--- src/rtl/conv3_row_sequencer.sv ---
// Row sequencer for the 3x3 convolution datapath: streams one image row out of the
// input BRAM, holds repeat for the buffered row, then waits for downstream permission.
//
// state  | meaning
// IDLE   | waiting for start
// LOAD   | streaming IMG_W pixels out of BRAM
// GAP1   | GAP idle cycles after LOAD
// REPEAT | holding conv repeat_in for REPEAT_LEN cycles
// GAP2   | at least GAP idle cycles, then wait for next_row_ok
// DONE   | one-cycle frame-end pulse
module conv3_row_sequencer #(
   parameter int IMG_W      = 482,
   parameter int IMG_H      = 482,
   parameter int ADDR_W     = 18,
   parameter int REPEAT_LEN = 3360,
   parameter int GAP        = 20
) (
   input  logic              clk,
   input  logic              Rst_n,
   input  logic              start,
   input  logic [ADDR_W-1:0] cfg_base,
   input  logic              next_row_ok,
   output logic              mem_en,
   output logic [ADDR_W-1:0] mem_addr,
   output logic              conv_valid_in,
   output logic              conv_repeat_in,
   output logic [15:0]       row_idx,
   output logic              busy,
   output logic              done
);

   localparam int CMAX_WG = (IMG_W > GAP) ? IMG_W : GAP;
   localparam int CMAX    = (CMAX_WG > REPEAT_LEN) ? CMAX_WG : REPEAT_LEN;
   localparam int TW      = $clog2(CMAX + 1);

   localparam logic [TW-1:0]     LD_W     = TW'(IMG_W - 1);
   localparam logic [TW-1:0]     LD_G     = TW'(GAP - 1);
   localparam logic [TW-1:0]     LD_R     = TW'((REPEAT_LEN > 0) ? REPEAT_LEN - 1 : 0);
   localparam logic [15:0]       ROW_LAST = 16'(IMG_H - 1);
   localparam logic [ADDR_W-1:0] ROW_STEP = ADDR_W'(IMG_W);

   typedef enum logic [2:0] {IDLE, LOAD, GAP1, REPEAT, GAP2, DONE} state_t;

   state_t            state, state_nx;
   logic [TW-1:0]     tmr, tmr_nx;
   logic [ADDR_W-1:0] row_ptr, ptr_nx, addr_nx;
   logic [15:0]       row_nx;
   logic              busy_nx, done_nx, post_rep;

   always_comb begin
      state_nx = state;
      tmr_nx   = (tmr == '0) ? tmr : tmr - TW'(1);
      ptr_nx   = row_ptr;
      addr_nx  = mem_addr;
      row_nx   = row_idx;
      busy_nx  = busy;
      done_nx  = 1'b0;
      post_rep = 1'b0;
      unique case (state)
         IDLE: begin
            if (start) begin
               state_nx = LOAD;
               tmr_nx   = LD_W;
               ptr_nx   = cfg_base;
               addr_nx  = cfg_base;
               row_nx   = '0;
               busy_nx  = 1'b1;
            end
         end
         LOAD: begin
            if (tmr == '0) begin
               state_nx = GAP1;
               tmr_nx   = LD_G;
               ptr_nx   = row_ptr + ROW_STEP;
            end else begin
               addr_nx = mem_addr + ADDR_W'(1);
            end
         end
         GAP1: begin
            if (tmr == '0) begin
               if (REPEAT_LEN != 0) begin
                  state_nx = REPEAT;
                  tmr_nx   = LD_R;
               end else begin
                  post_rep = 1'b1;
               end
            end
         end
         REPEAT: begin
            if (tmr == '0) post_rep = 1'b1;
         end
         GAP2: begin
            if (tmr == '0 && next_row_ok) begin
               state_nx = LOAD;
               tmr_nx   = LD_W;
               addr_nx  = row_ptr;
               row_nx   = row_idx + 16'd1;
            end
         end
         DONE:    state_nx = IDLE;
         default: state_nx = IDLE;
      endcase
      // Shared exit from REPEAT, or from GAP1 when there is no repeat phase.
      if (post_rep) begin
         if (row_idx == ROW_LAST) begin
            state_nx = DONE;
            done_nx  = 1'b1;
            busy_nx  = 1'b0;
         end else begin
            state_nx = GAP2;
            tmr_nx   = LD_G;
         end
      end
   end

   always_ff @(posedge clk) begin
      if (!Rst_n) begin
         state          <= IDLE;
         tmr            <= '0;
         row_ptr        <= '0;
         mem_addr       <= '0;
         mem_en         <= 1'b0;
         conv_valid_in  <= 1'b0;
         conv_repeat_in <= 1'b0;
         row_idx        <= '0;
         busy           <= 1'b0;
         done           <= 1'b0;
      end else begin
         state          <= state_nx;
         tmr            <= tmr_nx;
         row_ptr        <= ptr_nx;
         mem_addr       <= addr_nx;
         mem_en         <= (state_nx == LOAD);
         conv_valid_in  <= mem_en;
         conv_repeat_in <= (state_nx == REPEAT);
         row_idx        <= row_nx;
         busy           <= busy_nx;
         done           <= done_nx;
      end
   end

endmodule

--- config.mk ---
export PLATFORM = ihp-sg13g2
export DESIGN_NAME = conv3_row_sequencer
export DESIGN_NICKNAME = d
export VERILOG_FILES = /design/src/rtl/conv3_row_sequencer.sv
export SDC_FILE = /design/constraint.sdc
export NUM_CORES = 1
export LEC_CHECK = 0
export BUFFER_PORTS_ARGS = -buffer_cell sg13g2_buf_2
export CORE_MARGIN = 20
export CORE_UTILIZATION = 40
export DETAILED_ROUTE_END_ITERATION = 10
export PLACE_DENSITY = 0.55
export RECOVER_POWER = 25
export SLEW_MARGIN = 0
export SYNTH_ARGS = -nofsm -noshare
export SYNTH_HDL_FRONTEND = slang
export SYNTH_SLANG_ARGS = --single-unit
--- constraint.sdc ---
create_clock -name clk -period 2.67 [get_ports clk]
set_input_delay 0 -clock clk [delete_from_list [all_inputs] [get_ports clk]]
set_output_delay 0 -clock clk [all_outputs]
set_load 0.01 [all_outputs]
==> results of run 1 <==
[final cells by class]
cell class / instances / share of cell area [%]
Multi-Input combinational cell: 428 / 41.7
Sequential cell: 72 / 33.7
Timing Repair Buffer: 122 / 10.5
Clock buffer: 17 / 7.16
Tie cell: 72 / 4.99
Inverter: 29 / 1.51
Clock inverter: 8 / 0.416
[Yosys cell counts, types with 4 or more instances]
cell type,count
nor2_2,5
a22oi_1,17
buf_4,5
nor2_1,41
xnor2_1,7
a21o_1,22
nor3_2,7
buf_8,4
mux2_1,16
o21ai_1,51
nand2_1,41
inv_1,29
and3_1,9
buf_1,31
a221oi_1,12
nor3_1,21
nand3_1,25
nand4_1,14
dfrbpq_1,72
buf_2,9
nand3b_1,4
or3_1,7
nand2b_1,5
a21oi_1,59
nor2b_1,9
or2_1,7
nor4_1,14
and2_1,23
[kinds of logic after synthesis]
family,Yosys count,synth area share (%)
xor+xnor,9,1.53
mux,16,3.40
other cells,1,0.0851
buf+inv,78,7.40
flops,72,41.4
compound gates,163,19.5
simple gates,240,26.7
[sequential cells by signal, indices dropped and copies added, names as in the netlist]
| register | flops |
|---|---|
| mem_en | 1 |
| state | 3 |
| mem_addr | 18 |
| row_idx | 16 |
| row_ptr | 18 |
| conv_valid_in | 1 |
| busy | 1 |
| done | 1 |
| conv_repeat_in | 1 |
| tmr | 12 |
[through the flow]
step	hold slack, ns	instances	power [mW]	setup WS (ns)	util [%]
finish	0.0183	748	3.57	0.682	51.4
global route	0.0205	748	3.71	0.539	51.4
CTS	0.00147	748	3.59	0.671	51.7
detailed placement	0.207	706	2.26	0.697	46.4
global placement	0.205	706	2.25	0.772	46.4
floorplan	0.106	650	2.12	1.37	-
[worst max-delay path, cell delays in order (launching register included)]
cell and delay [ns]:
dfrbpq_1 0.24, nor4_2 0.24, nand3_1 0.36, a221oi_1 0.51, buf_1 0.26, a21oi_1 0.09, a221oi_1 0.15
[where the power goes]
group          switching, mW  internal (mW)
Sequential            0.0883           1.61
Combinational          0.345          0.221
Clock                  0.393          0.905
[layer usage]
layer	wire (um)	share of wire, %	vias up
Metal4	327	1.7	0
Metal1	-	-	2380
Metal5	0	0	-
Metal2	9790	51	2059
Metal3	9120	47	73
[how the worst max path moves through the flow]
stage / endpoint / depth (start not counted) / start / slack [ns]
final: mem_addr[14] / 6 / tmr[0] / 0.68
after global routing: mem_addr[0] / 7 / tmr[0] / 0.54
after CTS: mem_addr[14] / 6 / tmr[0] / 0.67
after detailed placement: mem_addr[14] / 6 / tmr[0] / 0.70
after global placement: row_ptr[1] / 6 / tmr[8] / 0.77
after floorplan: row_idx[13] / 8 / tmr[0] / 1.37
[what timing repair did]
action                                  in CTS  in global routing
setup buffers                                0                  0
endpoints found under the setup margin       0                  0
hold buffers                                17                  0
hold endpoints to repair                    19                  0
==> flow_summary.toml, run 1 <==
[layout]
finalNetCount = 764
fill_cells = 1210
area_growth_syn_to_layout_pct = 22.7
seq_area_sq_mm = 0.00353
drive_gt1_share_pct = 9.09
layout_common_cells = "dfrbpq_1 (72), tiehi (72), buf_1 (71), a21oi_1 (59), o21ai_1 (51)"
stdcell_area_sq_mm = 0.0105
multi_input_area_sq_mm = 0.00436
num_antenna_cells = 0

[synthesis]
synth-main-ff-cell = "dfrbpq_1"
syn_inst = 579
yosysWarnings = 1
seq_area_frac_synth_pct = 41.4
synthTopCellsByArea = "dfrbpq_1 (41%), a21oi_1 (6.3%), o21ai_1 (5.4%), nand2_1 (3.5%), nor2_1 (3.5%)"
synth_top_area_share_pct = 41.4
synth_area_sq_mm = 0.00853
yosysTopAreaCell = "dfrbpq_1"
ys_ff_latch = 72
synth.avg_cell_area_sq_um = 14.7
synth_cell_types = 34

[timing]
rsz0062_at_grt = "no"
skew_ns = 0.00338
slew_headroom_pct = 74.3
fin_crit_sh_pct = 74.5
worst_pin_slew_ns = 0.645
drv_fanout = 1
fin_crit_ns = 1.99
drv_slew = 0
finalSetupViolations = 0
fin_tns_setup_ns = 0
finalHoldViolations = 0
fmax_mhz = 503

[grt]
grt_antenna_before_repair = 0
metal3_usage_pct = 13.1
track_usage_pct = 7.65
busiest_layer = "Metal2"
use_metal2_pct = 18.0
grt_max_degree = 17
grt_util_metal4_pct = 0
grt_pass1_wl_mm = 29.7
grt_pass1_vias = 4604
grt.overflow.total = 0

[drt]
dr.pass1.iters = 4
drc = 0
ant_nets = 0
drt_wl_total_mm = 19.2
vias = 4512
routed_via_density = 6.03
drt_iter0_markers = 209
avgRoutedWirePerCell_um = 25.7

[placement]
place.port_buffers = 60
dp_hpwl_mm = 14.9
placed_cell_area_sq_mm = 0.00944
gp_congestion = 0.504

[die]
num_rows = 37
taps = 0
core_sq_mm = 0.0203
dieArea_sq_mm = 0.0346
die_y_um = 186
initial_core_util_pct = 41.9
ios = 61
die_width_um = 186

[critical_path]
worstPathArrival_ns = 2.15
r2r_start = "tmr[0]"
r2r_slack_ns = 0.68
cp_max_fo = 8
crit_required_ns = 2.83
cp-start-kind = "register"
r2r_end = "mem_addr[14]"
criticalPathCategory = "register to register"
end_kind = "register"
rr_worst_depth = 6

[clock_tree]
htreeDepth = 4
cts-resized-gates = 0
insertion_delay_ns = 0.30
clk_path_buf_depth = 2
cts_sinks = 72
clk_pin_slew_ns = 0.03
tritoncts = "done"
cts.root.buffer_cell = "buf_8"
cts_buffers = 17

[hold_path]
worstHoldStart = "cfg_base[8]"
min_to = "row_ptr[8]"
hold_depth = 4
hold_path.class = "input port to register"

[power]
power.density_mw_per_mm2 = 341
peakVddDrop_mv = 10.9
leakage_nw = 665

[flow_run]
max_cap_violations = 0

[run_status]
violations = "max-fanout violations"
status = "complete, but fails checks"
No activity file was read; power rests on OpenSTA's default activity.
==> run 2, diff against run 1 <==
Settings changed: ABC_AREA from default to 1, PLACE_DENSITY 0.55 to 0.58.
Clock period 2.67 ns to 1.8 ns, I/O delays scaled along.
==> flow_summary.toml, run 2 <==
[run_status]
status = "complete, but fails checks"
violations = "max-fanout violations, negative setup slack"

[drt]
avgRoutedWirePerCell_um = 21.4
drt_wl_total_mm = 17.2
vias = 4301
drc = 0
drt_iter0_markers = 202
routed_via_density = 5.35
dr.pass1.iters = 4
ant_nets = 0

[clock_tree]
insertion_delay_ns = 0.30
cts.root.buffer_cell = "buf_8"
cts_buffers = 17
htreeDepth = 4
tritoncts = "done"
clk_path_buf_depth = 2
clk_pin_slew_ns = 0.03
cts_sinks = 72

[synthesis]
yosysWarnings = 1
synth_area_sq_mm = 0.00790
syn_inst = 562
synth-main-ff-cell = "dfrbpq_1"
seq_area_frac_synth_pct = 44.7
ys_ff_latch = 72
synth_simple_gate_area_share_pct = 26.7
synth.avg_cell_area_sq_um = 14.1
synth.mux.area_fraction_pct = 0
synth_xor_area_share_pct = 2.76
synth_top_area_share_pct = 44.7
synth_common_cells = "a21oi_1 (74), nand2_1 (74), dfrbpq_1 (72)"
yosysTopAreaCell = "dfrbpq_1"
synthTopCellsByArea = "dfrbpq_1 (45%), a21oi_1 (8.5%), nand2_1 (6.8%), o21ai_1 (5.6%), inv_1 (4.5%)"
synth_cell_types = 33
synth_comb_area_leader = "simple AND/OR/NAND/NOR gates"
synth_compound_area_share_pct = 16.9

[layout]
drive_gt1_share_pct = 16.8
finalNetCount = 820
num_antenna_cells = 0
fill_cells = 1100
seq_area_sq_mm = 0.00353
area_growth_syn_to_layout_pct = 36.1
final_cells = 804
multi_input_area_sq_mm = 0.00374
final_common_cell = "buf_1"
layout_common_cells = "buf_1 (90), inv_1 (72), a21oi_1 (72), tiehi (72), dfrbpq_1 (71)"
top_regs = "mem_addr x18, row_ptr x18, row_idx x16"

[placement]
dp_hpwl_mm = 12.9
gp_congestion = 0.516
dp.cells = 721
place.port_buffers = 60

[die]
initial_core_util_pct = 41.4
core_sq_mm = 0.0191
ios = 61
die_width_um = 181
taps = 0
num_rows = 36
dieArea_sq_mm = 0.0326
die_y_um = 181

[power]
peakVddDrop_mv = 5.93
power.density_mw_per_mm2 = 632
leakage_nw = 580

[timing]
fin_tns_setup_ns = -0.0611
skew_ns = 0.0104
drv_slew = 0
slew_headroom_pct = 85.6
fin_crit_sh_pct = 102
fmax_mhz = 544
worst_pin_slew_ns = 0.360
fin_crit_ns = 1.84
finalSetupViolations = 3
rsz0062_at_grt = "yes"
setup_ws_ns = -0.0375
drv_fanout = 1
finalHoldViolations = 0

[critical_path]
startpoint = "tmr[1]"
r2r_slack_ns = -0.04
end_kind = "register"
cp_max_fo = 2
cp-endpoint = "tmr[9]"
crit_required_ns = 1.96
r2r_start = "tmr[1]"
r2r_end = "tmr[9]"
crit_slowest_cell = "dfrbpq_2"
cp-start-kind = "register"
crit_chain = "nor3_2, nand2b_2, nor2_2, nand2b_2, nor2_2, nand2_2, nor2_2, buf_1, buf_1, buf_1, buf_1, buf_1, buf_1, buf_1, buf_1, buf_1, buf_1, buf_1, xnor2_1, nor3_1"
cp_common_cell = "buf_1"
criticalPathCategory = "register to register"
slowest_delay_ns = 0.19
rr_worst_depth = 20
worstPathArrival_ns = 2.00

[grt]
grt.overflow.total = 0
grt_max_degree = 17
grt_antenna_before_repair = 0
grt_pass1_vias = 4343
track_usage_pct = 7.01
grt_pass1_wl_mm = 26.7

[hold_path]
worstHoldStart = "cfg_base[11]"
hold_path.class = "input port to register"

[flow_run]
max_cap_violations = 0
[run 2: changes by cell type in the layout (fill, tap and decap cells not counted), sizes merged, moves of 12 or more]
cell	previous run	this run
a22oi	17	3
a21oi	61	75
a21o	22	1
and2	23	3
buf	122	176
inv	37	77
nand2	41	77
nor4	17	5
mux2	16	0
[run 2: kinds of logic (layout without fill, tap and decap cells)]
family                 after synthesis  after routing
AO/OA/AOI/OAI                      139            139
XOR/XNOR                            15             15
buffers and inverters               96            267
flip-flops                          72             72
other                                1             72
AND/OR/NAND/NOR                    239            239
[run 2: area by class of cell]
class                           count  area share, %
Multi-Input combinational cell    393           34.8
Sequential cell                    72           32.8
Timing Repair Buffer              173           16.3
Clock buffer                       17           6.97
Tie cell                           72           4.86
Inverter                           69           3.78
Clock inverter                      8          0.405
[run 2: how the worst min path moves through the flow]
stage / to / slack, ns / depth (start not counted)
floorplan: row_ptr[0] / 0.14 / 2
global placement: conv_repeat_in / 0.23 / 1
detailed placement: conv_repeat_in / 0.23 / 1
CTS: row_ptr[11] / 0.0008 / 4
global route: row_ptr[11] / 0.03 / 4
finish: row_ptr[11] / 0.01 / 4
[run 2: worst max-delay path, delay by kind of cell, from the launching register on]
kind | cells | cell delay, ns
DFF | 1 | 0.19
buffers and inverters | 11 | 0.77
xor gates and xnor gates | 1 | 0.06
and+or+nand+nor | 8 | 0.68
[run 2: what timing repair did]
action                                 in CTS  in global routing
setup endpoints to repair                  25                 63
setup buffers                               2                 42
endpoints found under the hold margin      18                  0
gates resized for setup                     8                 45
hold buffers                               14                  0
pin swaps                                   3                 20
[run 2: where the power goes]
part | total, mW | switching, mW | internal (mW)
clock | 1.91 | 0.568 | 1.34
sequential | 2.88 | 0.209 | 2.67
combinational | 2.00 | 1.07 | 0.938
[run 2: layer usage]
layer	GRT usage, %	share of wire, %	wire [um]	vias to the layer above
Metal1	-	-	-	2341
Metal2	17.5	55	9510	1901
Metal3	11.2	43	7470	59
Metal4	0	1.4	242	0
Metal5	0	0	0	-
[run 2: through the flow]
stage	utilization, %	instance area, sq um	total power [mW]	hold WS (ns)	worst slack, ns
after floorplan	-	8410	4.02	0.141	0.199
after global placement	47.6	9080	4.44	0.232	0.0692
after detailed placement	47.6	9080	4.47	0.231	-0.0318
after CTS	53.2	10100	6.45	0.000847	-0.000446
after global routing	56.3	10700	7.14	0.0293	-0.200
final	56.3	10700	6.79	0.0108	-0.0375
==> run 3, diff against run 2 <==
Settings changed: ABC_AREA 1 to default, CORE_MARGIN 20 to default, PLACE_DENSITY 0.58 to 0.57.
==> flow_summary.toml, run 3 (synthesized netlist as in run 1, its figures left out) <==
[timing]
slew_headroom_pct = 84.3
fin_crit_sh_pct = 88.6
finalHoldViolations = 0
drv_slew = 0
setup_ws_ns = 0.206
worst_pin_slew_ns = 0.395
rsz0062_at_grt = "no"
fmax_mhz = 627
fin_tns_setup_ns = 0
drv_fanout = 1
finalSetupViolations = 0
fin_crit_ns = 1.59
skew_ns = 0.00498

[critical_path]
cp-start-kind = "register"
end_kind = "register"
cp_max_fo = 8
crit_slowest_cell = "nor4_2"
slowest_delay_ns = 0.27
r2r_start = "tmr[8]"
cp_common_cell = "buf_1"
r2r_end = "mem_addr[6]"
crit_required_ns = 1.96
rr_worst_depth = 7
criticalPathCategory = "register to register"
startpoint = "tmr[8]"
crit_chain = "nor4_2, nand3_1, a221oi_1, buf_1, buf_1, o21ai_1, a21oi_1"
r2r_slack_ns = 0.21
worstPathArrival_ns = 1.76

[placement]
pre_cts_slack_ns = 0.256
dp_hpwl_mm = 14.9
gp_congestion = 0.497
place.port_buffers = 60

[layout]
num_antenna_cells = 0
finalNetCount = 775
drive_gt1_share_pct = 9.22
layout_common_cells = "buf_1 (79), dfrbpq_1 (72), tiehi (72), a21oi_1 (59), o21ai_1 (51)"
area_growth_syn_to_layout_pct = 23.8
top_regs = "mem_addr x18, row_ptr x18, row_idx x16"
final_common_cell = "buf_1"

[power]
internal-power_mw = 4.07
leakage_nw = 695
power.density_mw_per_mm2 = 501
p_sw_share_pct = 23.1
peakVddDrop_mv = 16.6
power.switching_mw = 1.22
comb_power_share_pct = 16.0
seqPwrFrac_pct = 47.7
power_frac_clock_pct = 36.3

[drt]
vias = 4661
drt_wl_total_mm = 19.1
dr.pass1.iters = 4
ant_nets = 0
avgRoutedWirePerCell_um = 25.2
drt_iter0_markers = 267
wl_metal3_mm = 8.11
routedLengthmetal2_mm = 10.4
routed_via_density = 6.14
wl_metal4_um = 602
drc = 0

[die]
die_width_um = 181
die_y_um = 181
ios = 61
dieArea_sq_mm = 0.0328
taps = 0
num_rows = 38
initial_core_util_pct = 40.8
core_sq_mm = 0.0209

[clock_tree]
cts.hold.buffers_added = 18
clk_path_buf_depth = 2
cts_sinks = 72
cts_buffers = 17
cts-resized-gates = 0
clk_pin_slew_ns = 0.03
cts.root.buffer_cell = "buf_8"
insertion_delay_ns = 0.30
tritoncts = "done"
htreeDepth = 4
postCtsSetupBuffers = 0

[grt]
track_usage_pct = 7.98
grt_antenna_before_repair = 0
grt_max_degree = 17
grt_pass1_wl_mm = 30.1
grt.overflow.total = 0
grt_pass1_vias = 4544

[flow_run]
max_cap_violations = 0

[run_status]
status = "complete, but fails checks"
violations = "max-fanout violations"

[hold_path]
hold_path.class = "input port to register"
worstHoldStart = "cfg_base[9]"
hold_depth = 4
min_to = "row_ptr[9]"
## run 3: changes by cell type in the layout (fill, tap and decap cells not counted), moves of 9 or more
cell / before / now
a22oi_1: 3 / 17
nor4_1: 4 / 14
a21oi_1: 72 / 59
and2_1: 3 / 23
buf_2: 56 / 36
inv_1: 72 / 37
nand2_1: 67 / 41
buf_8: 10 / 1
nand2_2: 10 / 0
nor2_2: 14 / 5
mux2_1: 0 / 16
a21o_1: 1 / 22
buf_1: 90 / 79
## run 3: metrics by stage
step	instance area (sq um)	cells	utilization, %	hold WS (ns)	power, mW
finish	10600	759	50.5	0.0228	5.29
CTS	10600	759	50.8	0.00489	5.33
detailed placement	9520	716	45.6	0.204	3.37
global placement	9520	716	45.6	0.208	3.35
global route	10600	759	50.5	0.0155	5.51
floorplan	9040	650	-	0.106	3.15
## run 3: final cells by class
cell class,count,area [sq um]
tie cells,72,523
clock inverters,8,43.5
clock buffers,17,749
flip-flops and latches,72,3530
inverters,29,158
fillers,1247,10300
repair buffers,133,1190
multi-input cells,428,4360
## run 3: how the worst max path moves through the flow
stage	end	slack (ns)
after floorplan	row_idx[13]	0.50
after global placement	mem_addr[14]	0.26
after detailed placement	mem_addr[5]	0.26
after CTS	mem_addr[9]	0.24
after global routing	mem_addr[5]	0.07
final	mem_addr[6]	0.21
## run 3: worst max-delay path, delay by kind of cell (launching register included)
family / cells / cell delay, ns
simple gates: 2 / 0.43
buf+inv: 2 / 0.41
compound gates: 3 / 0.40
flops: 1 / 0.23
## run 3: power groups by stage
stage	logic [mW]	clock network (mW)	registers [mW]
finish	0.846	1.92	2.52
CTS	0.853	1.95	2.52
floorplan	0.643	0	2.50
detailed placement	0.825	0	2.54
global placement	0.811	0	2.54
global route	0.941	2.02	2.54
## run 3: layer usage
layer	part of all wire (%)	vias up	GRT usage, %
Metal1	-	2397	-
Metal3	42	115	11.7
Metal4	3.1	0	0.260
Metal2	54	2149	21.1
Metal5	0	-	0
